File: src/rtl/norm_div.sv
// Normalizes a 3x3 window by its L2 magnitude: one restoring radix-2 divide per
// element, streamed out as U1.FRAC fractions. Define NORM_DIV_ROUND_EN for round-to-nearest.
module norm_div #(
  parameter int FRAC = 8
) (
  input  logic              clk,
  input  logic              rst_n,
  input  logic              in_valid,
  output logic              in_ready,
  input  logic [9:0]        da,
  input  logic [9:0]        db,
  input  logic [9:0]        dc,
  input  logic [9:0]        dd,
  input  logic [9:0]        de,
  input  logic [9:0]        df,
  input  logic [9:0]        dg,
  input  logic [9:0]        dh,
  input  logic [9:0]        di,
  input  logic [10:0]       magnitude,
  output logic              out_valid,
  input  logic              out_ready,
  output logic [FRAC:0]     q,
  output logic [3:0]        out_idx,
  output logic              out_last
);
  localparam int DW = 10 + FRAC;
  localparam int OW = FRAC + 1;
`ifdef NORM_DIV_ROUND_EN
  localparam int QW = DW + 1;
`else
  localparam int QW = DW;
`endif
  localparam int CW = $clog2(QW + 1);
  localparam logic [QW-1:0] ONE = QW'(1) << FRAC;

  typedef enum logic [1:0] {IDLE, LOAD, DIV, OUT} state_t;

  state_t        state;
  logic [9:0]    d_lat [9];
  logic [10:0]   mag;
  logic [3:0]    idx;
  logic [QW-1:0] dvd;
  logic [QW-1:0] quo;
  logic [11:0]   rem;
  logic [CW-1:0] cnt;

  logic [11:0]   rem_sh;
  logic          take;
  logic [11:0]   rem_nx;
  logic [QW-1:0] quo_nx;
  logic [QW-1:0] dvd_ld;
  logic [OW-1:0] q_sat;

  // One restoring step; the guard bit keeps the shifted remainder from overflowing.
  always_comb begin
    rem_sh = {rem[10:0], dvd[QW-1]};
    take   = (rem_sh >= {1'b0, mag});
    rem_nx = take ? (rem_sh - {1'b0, mag}) : rem_sh;
    quo_nx = {quo[QW-2:0], take};
`ifdef NORM_DIV_ROUND_EN
    dvd_ld = (QW'(d_lat[idx]) << FRAC) + QW'(mag >> 1);
`else
    dvd_ld = QW'(d_lat[idx]) << FRAC;
`endif
    q_sat  = (quo_nx > ONE) ? ONE[OW-1:0] : quo_nx[OW-1:0];
  end

  assign out_idx = idx;

  always_ff @(posedge clk or negedge rst_n) begin
    if (!rst_n) begin
      state     <= IDLE;
      in_ready  <= 1'b1;
      out_valid <= 1'b0;
      out_last  <= 1'b0;
      q         <= '0;
      idx       <= '0;
      mag       <= '0;
      dvd       <= '0;
      quo       <= '0;
      rem       <= '0;
      cnt       <= '0;
      for (int i = 0; i < 9; i++) d_lat[i] <= '0;
    end else begin
      case (state)
        IDLE: if (in_valid) begin
          d_lat[0] <= da; d_lat[1] <= db; d_lat[2] <= dc;
          d_lat[3] <= dd; d_lat[4] <= de; d_lat[5] <= df;
          d_lat[6] <= dg; d_lat[7] <= dh; d_lat[8] <= di;
          mag      <= magnitude;
          idx      <= '0;
          in_ready <= 1'b0;
          state    <= LOAD;
        end
        LOAD: begin
          dvd <= dvd_ld;
          rem <= '0;
          quo <= '0;
          cnt <= CW'(QW);
          if (mag == '0) begin
            q         <= '0;
            out_valid <= 1'b1;
            out_last  <= (idx == 4'd8);
            state     <= OUT;
          end else begin
            state <= DIV;
          end
        end
        DIV: begin
          dvd <= dvd << 1;
          rem <= rem_nx;
          quo <= quo_nx;
          cnt <= cnt - 1'b1;
          if (cnt == CW'(1)) begin
            q         <= q_sat;
            out_valid <= 1'b1;
            out_last  <= (idx == 4'd8);
            state     <= OUT;
          end
        end
        OUT: if (out_ready) begin
          out_valid <= 1'b0;
          out_last  <= 1'b0;
          if (idx == 4'd8) begin
            idx      <= '0;
            in_ready <= 1'b1;
            state    <= IDLE;
          end else begin
            idx   <= idx + 1'b1;
            state <= LOAD;
          end
        end
        default: state <= IDLE;
      endcase
    end
  end
endmodule
File: config.mk
export PLATFORM = ihp-sg13g2
export DESIGN_NAME = norm_div
export DESIGN_NICKNAME = d
export VERILOG_FILES = /design/src/rtl/norm_div.sv
export SDC_FILE = /design/constraint.sdc
export NUM_CORES = 1
export LEC_CHECK = 0
export ABC_AREA = 1
export BUFFER_PORTS_ARGS = -buffer_cell sg13g2_buf_2
export CELL_PAD_IN_SITES_DETAIL_PLACEMENT = 1
export CELL_PAD_IN_SITES_GLOBAL_PLACEMENT = 1
export CORE_UTILIZATION = 46
export DETAILED_ROUTE_END_ITERATION = 6
export PLACE_DENSITY_LB_ADDON = 0.1
export REMOVE_ABC_BUFFERS = 1
export SLEW_MARGIN = 20
export SYNTH_ARGS = -nofsm -noshare
export SYNTH_HDL_FRONTEND = slang
export SYNTH_SLANG_ARGS = --single-unit
File: constraint.sdc
create_clock -name clk -period 1.95 [get_ports clk]
set_clock_uncertainty 0.15 [all_clocks]
set_input_delay 0.0975 -clock clk [delete_from_list [all_inputs] [get_ports clk]]
set_output_delay 0.0975 -clock clk [all_outputs]
set_load 0.02 [all_outputs]
==> Word-level counts from Yosys, hierarchy flattened <==
Cells that the tools add are included.
{ "word_totals": {"ff_bits": 170, "word_cells": 81} }
{ "classes": {"add_sub_neg": 3, "order_cmp": 3, "eq_ne": 10, "mux": 33, "n_bitwise": 1, "reduce_logical": 11} }
{ "ops": {"columns": ["cell", "n"], "rows": [
  ["10-bit binary-select mux with 4-bit select", 1],
  ["18-bit one-hot mux with 2 select lines", 1],
  ["17-bit one-hot mux with 2 select lines", 1],
  ["9-bit 2-to-1 mux", 3],
  ["11-bit one-hot mux with 2 select lines", 1],
  ["10-bit 2-to-1 mux", 2],
  ["18-bit by 9-bit greater-than comparator with 1-bit output (second input constant)", 1],
  ["9-bit one-hot mux with 2 select lines", 1],
  ["12-bit by 11-bit >= comparator with 1-bit output", 1],
  ["4-bit 2-to-1 mux", 3],
  ["11-bit logical NOT", 1],
  ["11-bit 2-to-1 mux", 1],
  ["11-bit subtractor", 1],
  ["1-bit 2-to-1 mux", 10],
  ["2-bit inequality test (second input constant)", 5],
  ["5-bit one-hot mux with 2 select lines", 1],
  ["3-bit AND reduction", 3],
  ["2-bit one-hot mux with 4 select lines", 1],
  ["4-bit one-hot mux with 2 select lines", 1],
  ["4-bit AND reduction", 2],
  ["2-bit 2-to-1 mux", 3],
  ["1-bit one-hot mux with 3 select lines", 2],
  ["5-bit by 1-bit equality test with 1-bit output (second input constant)", 1],
  ["5-bit >= comparator (second input constant)", 1],
  ["11 further kinds", 13]
]} }

==> Longest topological paths before layout <==
Gate-level depths: netlist of run 1.
{ "depth": {"word_depth": 5, "ltp_mapped": 18, "mapped_depth_nobuf": 18} }

==> Worst setup path before layout of run 1 <==
OpenSTA, ideal clock, no wires.
{ "synth_path": {"path_type": "flip-flop to flip-flop", "startpoint": "register rem[1]", "endpoint": "register rem[9]", "arrival_ns": 1.371, "setup_slack_ns": 0.308, "stages_incl_launch_ff": 16, "path_buffers": 1, "synth_period_minus_slack_ns": 1.642, "path_cell_list": "dfrbpq_1 > xnor2_1 > nor2b_2 > nor2b_2 > nand2_2 > nand3_1 > nand2_2 > nand3_1 > nand2_2 > nand3_1 > nand2_2 > nand3_1 > nand2_2 > buf_8 > nor2b_2 > o21ai_1"} }
{ "synth_between": {"elab_chain_len": 3, "elab_cells_between_ends": 4, "cone_classes": "1 x add/sub; 1 x order compare; 2 x mux"} }
{ "synth_rtl": {"columns": ["item", "line", "rtl"], "rows": [
  ["start, declared", "44", "logic [11:0] rem;"],
  ["start signal, assigned", "111", "rem <= rem_nx;"],
  ["11-bit subtractor / 12-bit by 11-bit >= comparator with 1-bit output (equally long branches)", "58, 57", null],
  ["11-bit 2-to-1 mux (*)", "58", "rem_nx = take ? (rem_sh - {1'b0, mag}) : rem_sh;"],
  ["11-bit one-hot mux with 2 select lines (*)", "85", "case (state)"]
]} }
Mark *: on every way between the ends. The rest lies on a longest branch, timed or not.
A chain may end at the register's enable or synchronous reset.

==> Worst setup path in the final report of run 1 <==
{ "layout_path": {"startpoint": "register rem[1]", "endpoint": "register q[0]"} }
{ "layout_between": {"elab_chain_len": 5} }
{ "layout_rtl": {"columns": ["item", "line", "rtl"], "rows": [
  ["12-bit by 11-bit >= comparator with 1-bit output (*)", "57", "take = (rem_sh >= {1'b0, mag});"],
  ["18-bit by 9-bit greater-than comparator with 1-bit output", "65", "q_sat = (quo_nx > ONE) ? ONE[OW-1:0] : quo_nx[OW-1:0];"],
  ["9-bit 2-to-1 mux (*)", "65", null],
  ["9-bit 2-to-1 mux (*)", "114", "if (cnt == CW'(1)) begin"],
  ["9-bit one-hot mux with 2 select lines (*)", "85", null],
  ["end signal, assigned", "115", "q <= q_sat;"],
  ["end, declared", "22", "output logic [FRAC:0] q,"]
]} }
Mark *: on every way between the ends. The rest lies on a longest branch, timed or not. The select of a mux whose other input is x is not followed.

==> results of run 1 <==
-- worst paths after layout --
kind	from	to	slack, ns	cells past startpoint
min in group asynchronous	rst_n	d_lat[6]	0.32	3
worst min-delay path	magnitude[6]	mag[6]	0.12	4
worst min register to register	cnt[4]	cnt[4]	0.14	1
max in group asynchronous	rst_n	d_lat[14]	0.77	5
worst max-delay path	rem[1]	q[0]	0.01	17
worst max register to register	rem[1]	q[0]	0.01	17
-- placed cells by master (no fill, tap or decap) --
cell	count
a21o_1	12
a21oi_1	75
a21oi_2	5
a221oi_1	3
a22oi_1	10
and2_1	4
and3_1	1
buf_1	100
buf_16	16
buf_2	122
buf_4	3
buf_8	40
dfrbpq_1	156
dfrbpq_2	6
dlygate4sd3_1	104
inv_1	78
inv_2	1
inv_4	1
mux2_1	70
nand2_1	116
nand2_2	18
nand2b_1	18
nand3_1	30
nand3b_1	3
nand4_1	7
nor2_1	60
nor2_2	4
nor2b_1	1
nor2b_2	3
nor3_1	5
nor4_1	6
nor4_2	1
o21ai_1	69
xnor2_1	10
xor2_1	2
-- registers in the layout (all words and copies together) (netlist names), 2 cells and up --
name,count
q,9
cnt,5
quo,17
state,2
d_lat,90
dvd,10
mag,11
out_idx,4
rem,11
-- cell type report --
type                            instances  area, um2
Fill cell                            1811      10700
Multi-Input combinational cell        533       5420
Inverter                               78        432
Clock inverter                          2       10.9
Timing Repair Buffer                  336       3740
Clock buffer                           49       1500
Sequential cell                       162       7950
-- routing by layer --
layer / global-route usage [%] / part of all wire [%] / vias up / wire length (um)
Metal5: 0 / 0 / - / 0
Metal3: 15.2 / 41 / 101 / 14200
Metal1: - / - / 3547 / -
Metal4: 0.100 / 2.0 / 0 / 685
Metal2: 27.4 / 57 / 3298 / 19700
-- timing repair --
action,in CTS,in global routing
endpoints found under the hold margin,113,0
endpoints found under the setup margin,12,19
gates resized for setup,0,36
hold buffers,104,0
pin swaps,1,10
setup buffers,1,12
-- power breakdown --
part	internal (mW)	switching (mW)
Clock	2.43	1.13
Combinational	1.80	2.16
Sequential	6.30	0.506
-- cells by family (layout without fill, tap and decap cells) --
kind of cell	after synthesis	count (layout)	share of synthesized area (%)
AOI/OAI and AO/OA	174	174	11.9
xor gates and xnor gates	12	12	1.24
buffers and inverters	122	465	5.77
DFF	162	162	56.3
muxes	70	70	9.01
and+or+nand+nor	277	277	15.8
-- critical path, stage by stage, from the launching register on --
cell and delay, ns:
dfrbpq_2 0.20, xnor2_1 0.09, nor2b_2 0.13, nor2b_2 0.04, nand2_2 0.04, nand3_1 0.11, nand2_2 0.06, nand3_1 0.10
nand2_2 0.07, nand3_1 0.15, nand2_2 0.07, nand3_1 0.14, nand2_2 0.16, buf_1 0.11, nand2_2 0.06, nor2_2 0.06
nand2_2 0.05, nand2_2 0.03
-- through the flow --
stage	setup slack (ns)	utilization, %	hold WS, ns	std cells	TNS [ns]
2_1_floorplan	-1.42	-	0.0445	773	-142.49
3_3_place_gp	0.126	52.4	0.123	992	0
3_5_place_dp	0.0465	52.4	0.129	992	0
4_1_cts	0.0107	63.3	0.0994	1148	0
5_1_grt	-0.102	64.1	0.110	1160	-1.62
6_report	0.0102	64.1	0.121	1160	0
==> flow_metrics.env, run 1 <==
export IMPL_min_path_type="primary input to flop"
export IMPL_diodes=0
export IMPL_core_mm2=0.0297
export IMPL_grt_max_degree=17
export IMPL_grt_pass1_vias=7472
export IMPL_drv_fanout=1
export IMPL_hold_viol_final=0
export IMPL_post_route_cells_drive_above_1_share_pct=19.0
export IMPL_clk_path_buf_depth=3
export IMPL_max_freq_ghz=0.516
export IMPL_ir_drop_mv=10.0
export IMPL_globalRouteOverflowTotal=0
export IMPL_synth_warnings=1
export IMPL_dr_pass1_iters=4
export IMPL_via_per_inst=5.99
export IMPL_place_hpwl_mm=23.2
export IMPL_required_ns=2.05
export IMPL_synth_commonest_cells="dfrbpq_1, nand2_1, a21oi_1, inv_1, mux2_1"
export IMPL_yosysTopAreaCell="dfrbpq_1"
export IMPL_power_total_mw=14.3
export IMPL_gp_congestion=0.549
export IMPL_stdcell_area_mm2=0.0191
export IMPL_htree_levels=5
export IMPL_rows=45
export IMPL_vias=6946
export IMPL_slew_headroom_pct=89.3
export IMPL_synth_distinct_cells=30
export IMPL_fin_crit_sh_pct=99.5
export IMPL_powerDensity_mw_per_mm2=752
export IMPL_syn2layout_area_growth_pct=35.2
export IMPL_netlist_area_mm2=0.0141
export IMPL_drcViolationCount=0
export IMPL_finalMaxSlewViolations=0
export IMPL_violations="max-fanout violations"
export IMPL_rsz0062_at_grt="true"
export IMPL_path_clk_slew_ns=0.03
export IMPL_outcome="finished, violations left"
export IMPL_placed_area_mm2=0.0156
export IMPL_start_util_pct=47.4
export IMPL_cp_arrival_ns=2.04
export IMPL_period_minus_slack_ns=1.94
export IMPL_drtIter0Drc=298
export IMPL_synth_top_cell_area_share_pct=56.3
export IMPL_syn_inst=817
export IMPL_synth_most_common_cell="dfrbpq_1"
export IMPL_fp_dieW_um=210
export IMPL_crit_fanout=5
export IMPL_track_usage_pct=10.3
export IMPL_cts_buffers=49
export IMPL_cts_tree="built"
export IMPL_syn_avg_cell_area_um2=17.3
export IMPL_yosysSeqAreaShare_pct=56.3
export IMPL_die_h_um=210
export IMPL_cts_sinks=162
export IMPL_worstSetupPathType="flop to flop"
export IMPL_tightest_slew_ns=0.268
export IMPL_wl_per_cell_um=29.8
export IMPL_nWellTaps=0
export IMPL_power_leakage_nw=715
export IMPL_synth_seq_cells=162
export IMPL_clkLatencyLatePin_ns=0.37
export IMPL_antenna_found_initial=0
export IMPL_synth_area_leaders="dfrbpq_1, mux2_1, nand2_1"
export IMPL_nNetsFinal=1265
export IMPL_routed_wl_mm=34.5
export IMPL_drv_cap=0
export IMPL_setup_viol=0
export IMPL_critPathLaunchType="flop"
export IMPL_place_port_buffers=120
export IMPL_grt_first_pass_wirelength_mm=53.0
export IMPL_crit_path_end_kind="flop"
export IMPL_antenna_left=0
export IMPL_die_area_mm2=0.0441
export IMPL_root_buffer="buf_8"
export IMPL_ioPinCount=121
export IMPL_ys_flop_type="dfrbpq_1"
(Power assumes the default switching activity.)
==> run 2, diff against run 1 <==
Settings changed: CORE_UTILIZATION 46 to 49.
Clock period 1.95 ns to 2.3 ns, I/O delays scaled along.
==> run 2 against run 1 <==
Compared with the run above:
- the flow still finishes with violations (max-fanout violations)
- sequential share of layout area up 0.81 points
- via count down 0.43%
- fmax down 5.7%
- clock power down 15%
- sequential power down 15%
- total power down 16%
- core utilization up 2.3 points
- sequential cell count unchanged
- critical endpoint is now q[7]
==> flow_metrics.env, run 2 (same netlist as run 1, synthesis figures left out) <==
export IMPL_outcome="finished, violations left"
export IMPL_violations="max-fanout violations"
export IMPL_top_register="d_lat"
export IMPL_diodes=0
export IMPL_slew_headroom_pct=84.4
export IMPL_vias=6916
export IMPL_drtIter0Drc=421
export IMPL_path_clk_slew_ns=0.03
export IMPL_clkLatencyLatePin_ns=0.37
export IMPL_power_total_mw=12.0
export IMPL_ir_drop_mv=7.33
export IMPL_htree_levels=5
export IMPL_cts_tree="built"
export IMPL_dr_pass1_iters=4
export IMPL_root_buffer="buf_8"
export IMPL_tightest_slew_ns=0.391
export IMPL_start_util_pct=50.2
export IMPL_rows=44
export IMPL_layout_cells_non_filler=1136
export IMPL_hold_viol_final=0
export IMPL_fp_dieW_um=205
export IMPL_reg_top3="d_lat: 90 flops, quo: 17 flops"
export IMPL_drcViolationCount=0
export IMPL_cts_sinks=162
export IMPL_die_area_mm2=0.0419
export IMPL_cts_buffers=49
export IMPL_clk_path_buf_depth=3
export IMPL_place_hpwl_mm=23.2
export IMPL_fillers=1709
export IMPL_powerDensity_mw_per_mm2=641
export IMPL_place_port_buffers=120
export IMPL_post_route_cells_drive_above_1_share_pct=16.6
export IMPL_max_freq_ghz=0.486
export IMPL_top_layer_used="Metal5"
export IMPL_dp_cells=981
export IMPL_antenna_found_initial=0
export IMPL_routed_wl_mm=34.5
export IMPL_ioPinCount=121
export IMPL_critPathLaunchType="flop"
export IMPL_min_path_type="primary input to flop"
export IMPL_track_usage_pct=11.3
export IMPL_hold_path_cell_count=4
export IMPL_period_minus_slack_ns=2.06
export IMPL_metal3_length_mm=13.2
export IMPL_nWellTaps=0
export IMPL_grt_max_degree=17
export IMPL_die_h_um=205
export IMPL_layout_commonest_cell="dfrbpq_1"
export IMPL_drv_fanout=1
export IMPL_drv_cap=0
export IMPL_core_mm2=0.0281
export IMPL_cp_arrival_ns=2.16
export IMPL_setup_viol=0
export IMPL_fin_util_pct=66.4
export IMPL_rr_worst_depth=12
export IMPL_post_cts_setup_buffers=0
export IMPL_gp_congestion=0.558
export IMPL_globalRouteOverflowTotal=0
export IMPL_required_ns=2.40
export IMPL_fin_crit_sh_pct=89.4
export IMPL_crit_path_end_kind="flop"
export IMPL_final_cell_mix="dfrbpq_1, nand2_1, buf_2, dlygate4sd3_1, buf_1"
export IMPL_whs_ns=0.137
export IMPL_largest_reg_flops=90
export IMPL_cts_resized=0
export IMPL_antenna_left=0
export IMPL_finalMaxSlewViolations=0
export IMPL_grt_pass1_vias=7492
export IMPL_worstSetupPathType="flop to flop"
export IMPL_crit_fanout=8
export IMPL_rsz0062_at_grt="false"
export IMPL_grt_first_pass_wirelength_mm=54.1
export IMPL_nNetsFinal=1241
export IMPL_syn2layout_area_growth_pct=32.4
export IMPL_wirelength_metal2_mm=20.3
export IMPL_wl_per_cell_um=30.4
export IMPL_wl_metal4_um=999
export IMPL_via_per_inst=6.09
export IMPL_power_leakage_nw=626
export IMPL_reg2reg_setup_slack_ns=0.24
-- run 2: changes by cell type in the layout (fill, tap and decap cells not counted), moves of 3 or more --
| cell | change |
|---|---|
| buf_1 | -18 |
| nand2_1 | +13 |
| nand2_2 | -13 |
| buf_8 | -7 |
| dfrbpq_1 | +6 |
| dfrbpq_2 | -6 |
| buf_2 | +3 |
-- run 2: critical path, cell delays in order, from the launching register on --
cell and delay [ns]:
dfrbpq_1 0.21, nor4_1 0.21, nand2_1 0.12, nor4_1 0.15, nor2_1 0.07, nor4_1 0.21, inv_1 0.11, nor2_2 0.13
inv_1 0.12, buf_1 0.17, nor2_1 0.13, nand2_1 0.10, nand2_1 0.06
-- run 2: final timing paths --
kind,start,end
setup / recovery,mag[10],q[7]
hold / removal,magnitude[7],mag[7]
setup reg to reg,mag[10],q[7]
hold reg to reg,dvd[8],dvd[8]
max in group asynchronous,rst_n,d_lat[56]
min in group asynchronous,rst_n,d_lat[85]
-- run 2: metal layers --
layer / track usage (%) / vias up
Metal1: - / 3499
Metal5: 0 / -
Metal3: 15.0 / 119
Metal2: 31.5 / 3296
Metal4: 0.436 / 2
-- run 2: timing repair --
item	in CTS	in global routing
hold buffers	104	0
endpoints found under the hold margin	115	0
setup endpoints to repair	0	0
-- run 2: final cells by class --
cell class	instances	area, um2	share of cell area (%)
multi-input cells	533	5350	28.6
repair buffers	312	3440	18.4
clock buffers	49	1500	8.06
flip-flops and latches	162	7940	42.5
clock inverters	2	10.9	0.0583
inverters	78	426	2.28
-- run 2: where the power goes --
part	total (mW)	internal [mW]	switching, mW
Sequential	5.79	5.33	0.455
Combinational	3.16	1.36	1.79
Clock	3.02	2.06	0.953
Total	12.0	8.76	3.20
-- run 2: through the flow --
step                      TNS, ns  setup WS, ns  cell area, um2
final                           0         0.244           18700
after global routing            0       0.00501           18700
after CTS                       0         0.199           18700
after detailed placement        0         0.292           15500
after global placement          0         0.389           15500
after floorplan           -100.87         -1.07           13700
==> run 3, diff against run 2 <==
Settings changed: ABC_AREA 1 to 0, RECOVER_POWER set to 50.
==> run 3 against run 2 <==
Compared with the run above:
- wire length up 2.7%
- first-iteration DRC count increased by 0.48%
- the run still ends with max-fanout violations unresolved
- critical path type unchanged
- clock-buffer cell count stayed put
- combinational power grew 22%
- largest cell class unchanged
- non-clock buffer count up 4
- critical endpoint is now rem[6]
- sequential cell count is the same
- fmax is 8.1% higher
==> flow_metrics.env, run 3 <==
export IMPL_rows=45
export IMPL_grt_first_pass_wirelength_mm=55.0
export IMPL_grt_pass1_vias=7372
export IMPL_dr_pass1_iters=4
export IMPL_pwr_share_seq_pct=47.5
export IMPL_setup_viol=0
export IMPL_crit_top_cell="o21ai_1"
export IMPL_rsz0062_at_grt="false"
export IMPL_grt_max_degree=17
export IMPL_crit_chain="nor2b_1 > o21ai_1 > nand3_1 > or4_1 > a21oi_2 > buf_1 > nand3b_1 > xnor2_1 > o21ai_1"
export IMPL_cp_arrival_ns=1.99
export IMPL_place_ws_ns=0.408
export IMPL_place_port_buffers=120
export IMPL_antenna_left=0
export IMPL_violations="max-fanout violations"
export IMPL_die_h_um=209
export IMPL_die_area_mm2=0.0438
export IMPL_rr_startpoint="mag[4]"
export IMPL_ioPinCount=121
export IMPL_switchingPower_mw=3.51
export IMPL_fillers=1725
export IMPL_worstSetupPathType="flop to flop"
export IMPL_rr_worst_depth=9
export IMPL_critPathLaunchType="flop"
export IMPL_clk_path_buf_depth=3
export IMPL_yosysTopAreaCell="dfrbpq_1"
export IMPL_track_usage_pct=10.8
export IMPL_whs_ns=0.120
export IMPL_root_buffer="buf_8"
export IMPL_power_switching_share_pct=26.7
export IMPL_diodes=0
export IMPL_placed_area_mm2=0.0161
export IMPL_min_path_type="primary input to async pin"
export IMPL_finalMaxSlewViolations=0
export IMPL_cp_depth=9
export IMPL_crit_start="mag[4]"
export IMPL_crit_end="rem[6]"
export IMPL_final_cell_mix="dfrbpq_1, buf_2, mux2_1, dlygate4sd3_1, buf_1"
export IMPL_cts_buffers=49
export IMPL_syn_inst=749
export IMPL_hold_viol_final=0
export IMPL_synth_top_cell_area_share_pct=53.3
export IMPL_htree_levels=5
export IMPL_globalRouteOverflowTotal=0
export IMPL_antenna_found_initial=0
export IMPL_cts_sinks=162
export IMPL_syn2layout_area_growth_pct=29.8
export IMPL_nWellTaps=0
export IMPL_reg_top3="d_lat: 90 flops, quo: 17 flops"
export IMPL_combinationalPowerShare_pct=29.4
export IMPL_post_cts_setup_buffers=0
export IMPL_drtIter0Drc=423
export IMPL_layout_cells_non_filler=1057
export IMPL_path_clk_slew_ns=0.03
export IMPL_start_util_pct=50.4
export IMPL_crit_path_top_delay_cell="or4_1"
export IMPL_ir_drop_mv=11.5
export IMPL_vias=6835
export IMPL_largest_reg_flops=90
export IMPL_fin_crit_sh_pct=82.7
export IMPL_netlist_area_mm2=0.0149
export IMPL_slowest_delay_ns=0.26
export IMPL_power_leakage_nw=702
export IMPL_required_ns=2.39
export IMPL_dp_cells=902
export IMPL_power_internal_mw=9.63
export IMPL_core_mm2=0.0296
export IMPL_power_frac_clock_pct=23.1
export IMPL_layout_commonest_cell="dfrbpq_1"
export IMPL_max_freq_ghz=0.526
export IMPL_critPathBufInv=1
export IMPL_crit_fanout=7
export IMPL_stdcell_area_mm2=0.0193
export IMPL_cts_tree="built"
export IMPL_via_per_inst=6.47
export IMPL_place_hpwl_mm=23.2
export IMPL_yosysSeqAreaShare_pct=53.3
export IMPL_period_minus_slack_ns=1.90
export IMPL_top_register="d_lat"
export IMPL_ys_flop_type="dfrbpq_1"
export IMPL_reg2reg_setup_slack_ns=0.40
export IMPL_synth_warnings=1
export IMPL_slew_headroom_pct=83.6
export IMPL_gp_congestion=0.546
export IMPL_syn_avg_cell_area_um2=19.9
export IMPL_cp_top_family="simple AND/OR/NAND/NOR gates"
export IMPL_post_route_cells_drive_above_1_share_pct=16.0
export IMPL_synth_seq_cells=162
export IMPL_clkLatencyLatePin_ns=0.38
export IMPL_r2r_end="rem[6]"
export IMPL_drv_fanout=1
export IMPL_synth_commonest_cells="dfrbpq_1, mux2_1, o21ai_1"
export IMPL_setup_tns_ns=0
export IMPL_fp_dieW_um=209
export IMPL_finalWorstSetupSlack_ns=0.398
export IMPL_crit_path_end_kind="flop"
export IMPL_tightest_slew_ns=0.411
export IMPL_outcome="finished, violations left"
export IMPL_drv_cap=0
export IMPL_drcViolationCount=0
export IMPL_wl_per_cell_um=33.5
export IMPL_synth_distinct_cells=38
export IMPL_fin_util_pct=65.4
export IMPL_synth_area_leaders="dfrbpq_1, mux2_1, mux4_1"
export IMPL_nNetsFinal=1162
export IMPL_synth_most_common_cell="dfrbpq_1"
export IMPL_powerDensity_mw_per_mm2=680
export IMPL_routed_wl_mm=35.4
export IMPL_power_total_mw=13.1
-- run 3: cell types whose count changed after synthesis, moves of 8 or more --
| cell | previous run | this run |
|---|---|---|
| a21o_1 | 12 | 4 |
| a21oi_1 | 77 | 48 |
| and3_1 | 1 | 14 |
| buf_2 | 3 | 12 |
| inv_1 | 77 | 27 |
| mux2_1 | 70 | 108 |
| mux4_1 | 0 | 20 |
| nand2_1 | 129 | 61 |
| nor2_1 | 62 | 20 |
| nor2b_1 | 1 | 17 |
| nor3_1 | 5 | 14 |
-- run 3: logic make-up after synthesis --
family                 after synthesis  share of synthesized area, %
multiplexers                       129                          18.4
AND/OR/NAND/NOR                    213                          13.1
buffers and inverters               86                          4.48
AO/OA/AOI/OAI                      141                          9.02
flip-flops                         162                          53.3
XOR/XNOR                            18                          1.75
-- run 3: final cells by class --
class                           count  area, um2  area share (%)
Clock buffer                       49       1500            7.78
Clock inverter                      2       10.9          0.0563
Inverter                           27        147           0.760
Multi-Input combinational cell    501       6290            32.6
Sequential cell                   162       7940            41.1
Timing Repair Buffer              316       3440            17.8
-- run 3: worst min-delay path by stage --
| stage | cells past startpoint | start | endpoint |
|---|---|---|---|
| final | 2 | rst_n | d_lat[23] |
| after global routing | 3 | db[1] | d_lat[71] |
| after CTS | 2 | rst_n | d_lat[53] |
| after detailed placement | 2 | q[5] | q[5] |
| after global placement | 2 | q[1] | q[1] |
| after floorplan | 0 | rst_n | cnt[0] |
-- run 3: repair_timing --
item	CTS	global route
resized for setup	0	0
hold endpoints to repair	107	0
hold buffers	104	0
-- run 3: power by group through the flow --
stage	Sequential [mW]	Clock (mW)	Combinational [mW]
2_1_floorplan	6.21	0	2.71
4_1_cts	6.19	3.02	3.78
3_3_place_gp	6.14	0	3.46
3_5_place_dp	6.21	0	3.61
6_report	6.24	3.04	3.86
5_1_grt	6.36	3.18	4.19
-- run 3: per-layer routing --
layer | routed length (um) | global-route usage (%) | vias to the layer above | share of wire (%)
Metal5 | 8 | 0 | - | 0.023
Metal4 | 835 | 0.361 | 2 | 2.4
Metal3 | 13300 | 14.3 | 107 | 37
Metal2 | 21300 | 30.5 | 3312 | 60
Metal1 | - | - | 3414 | -
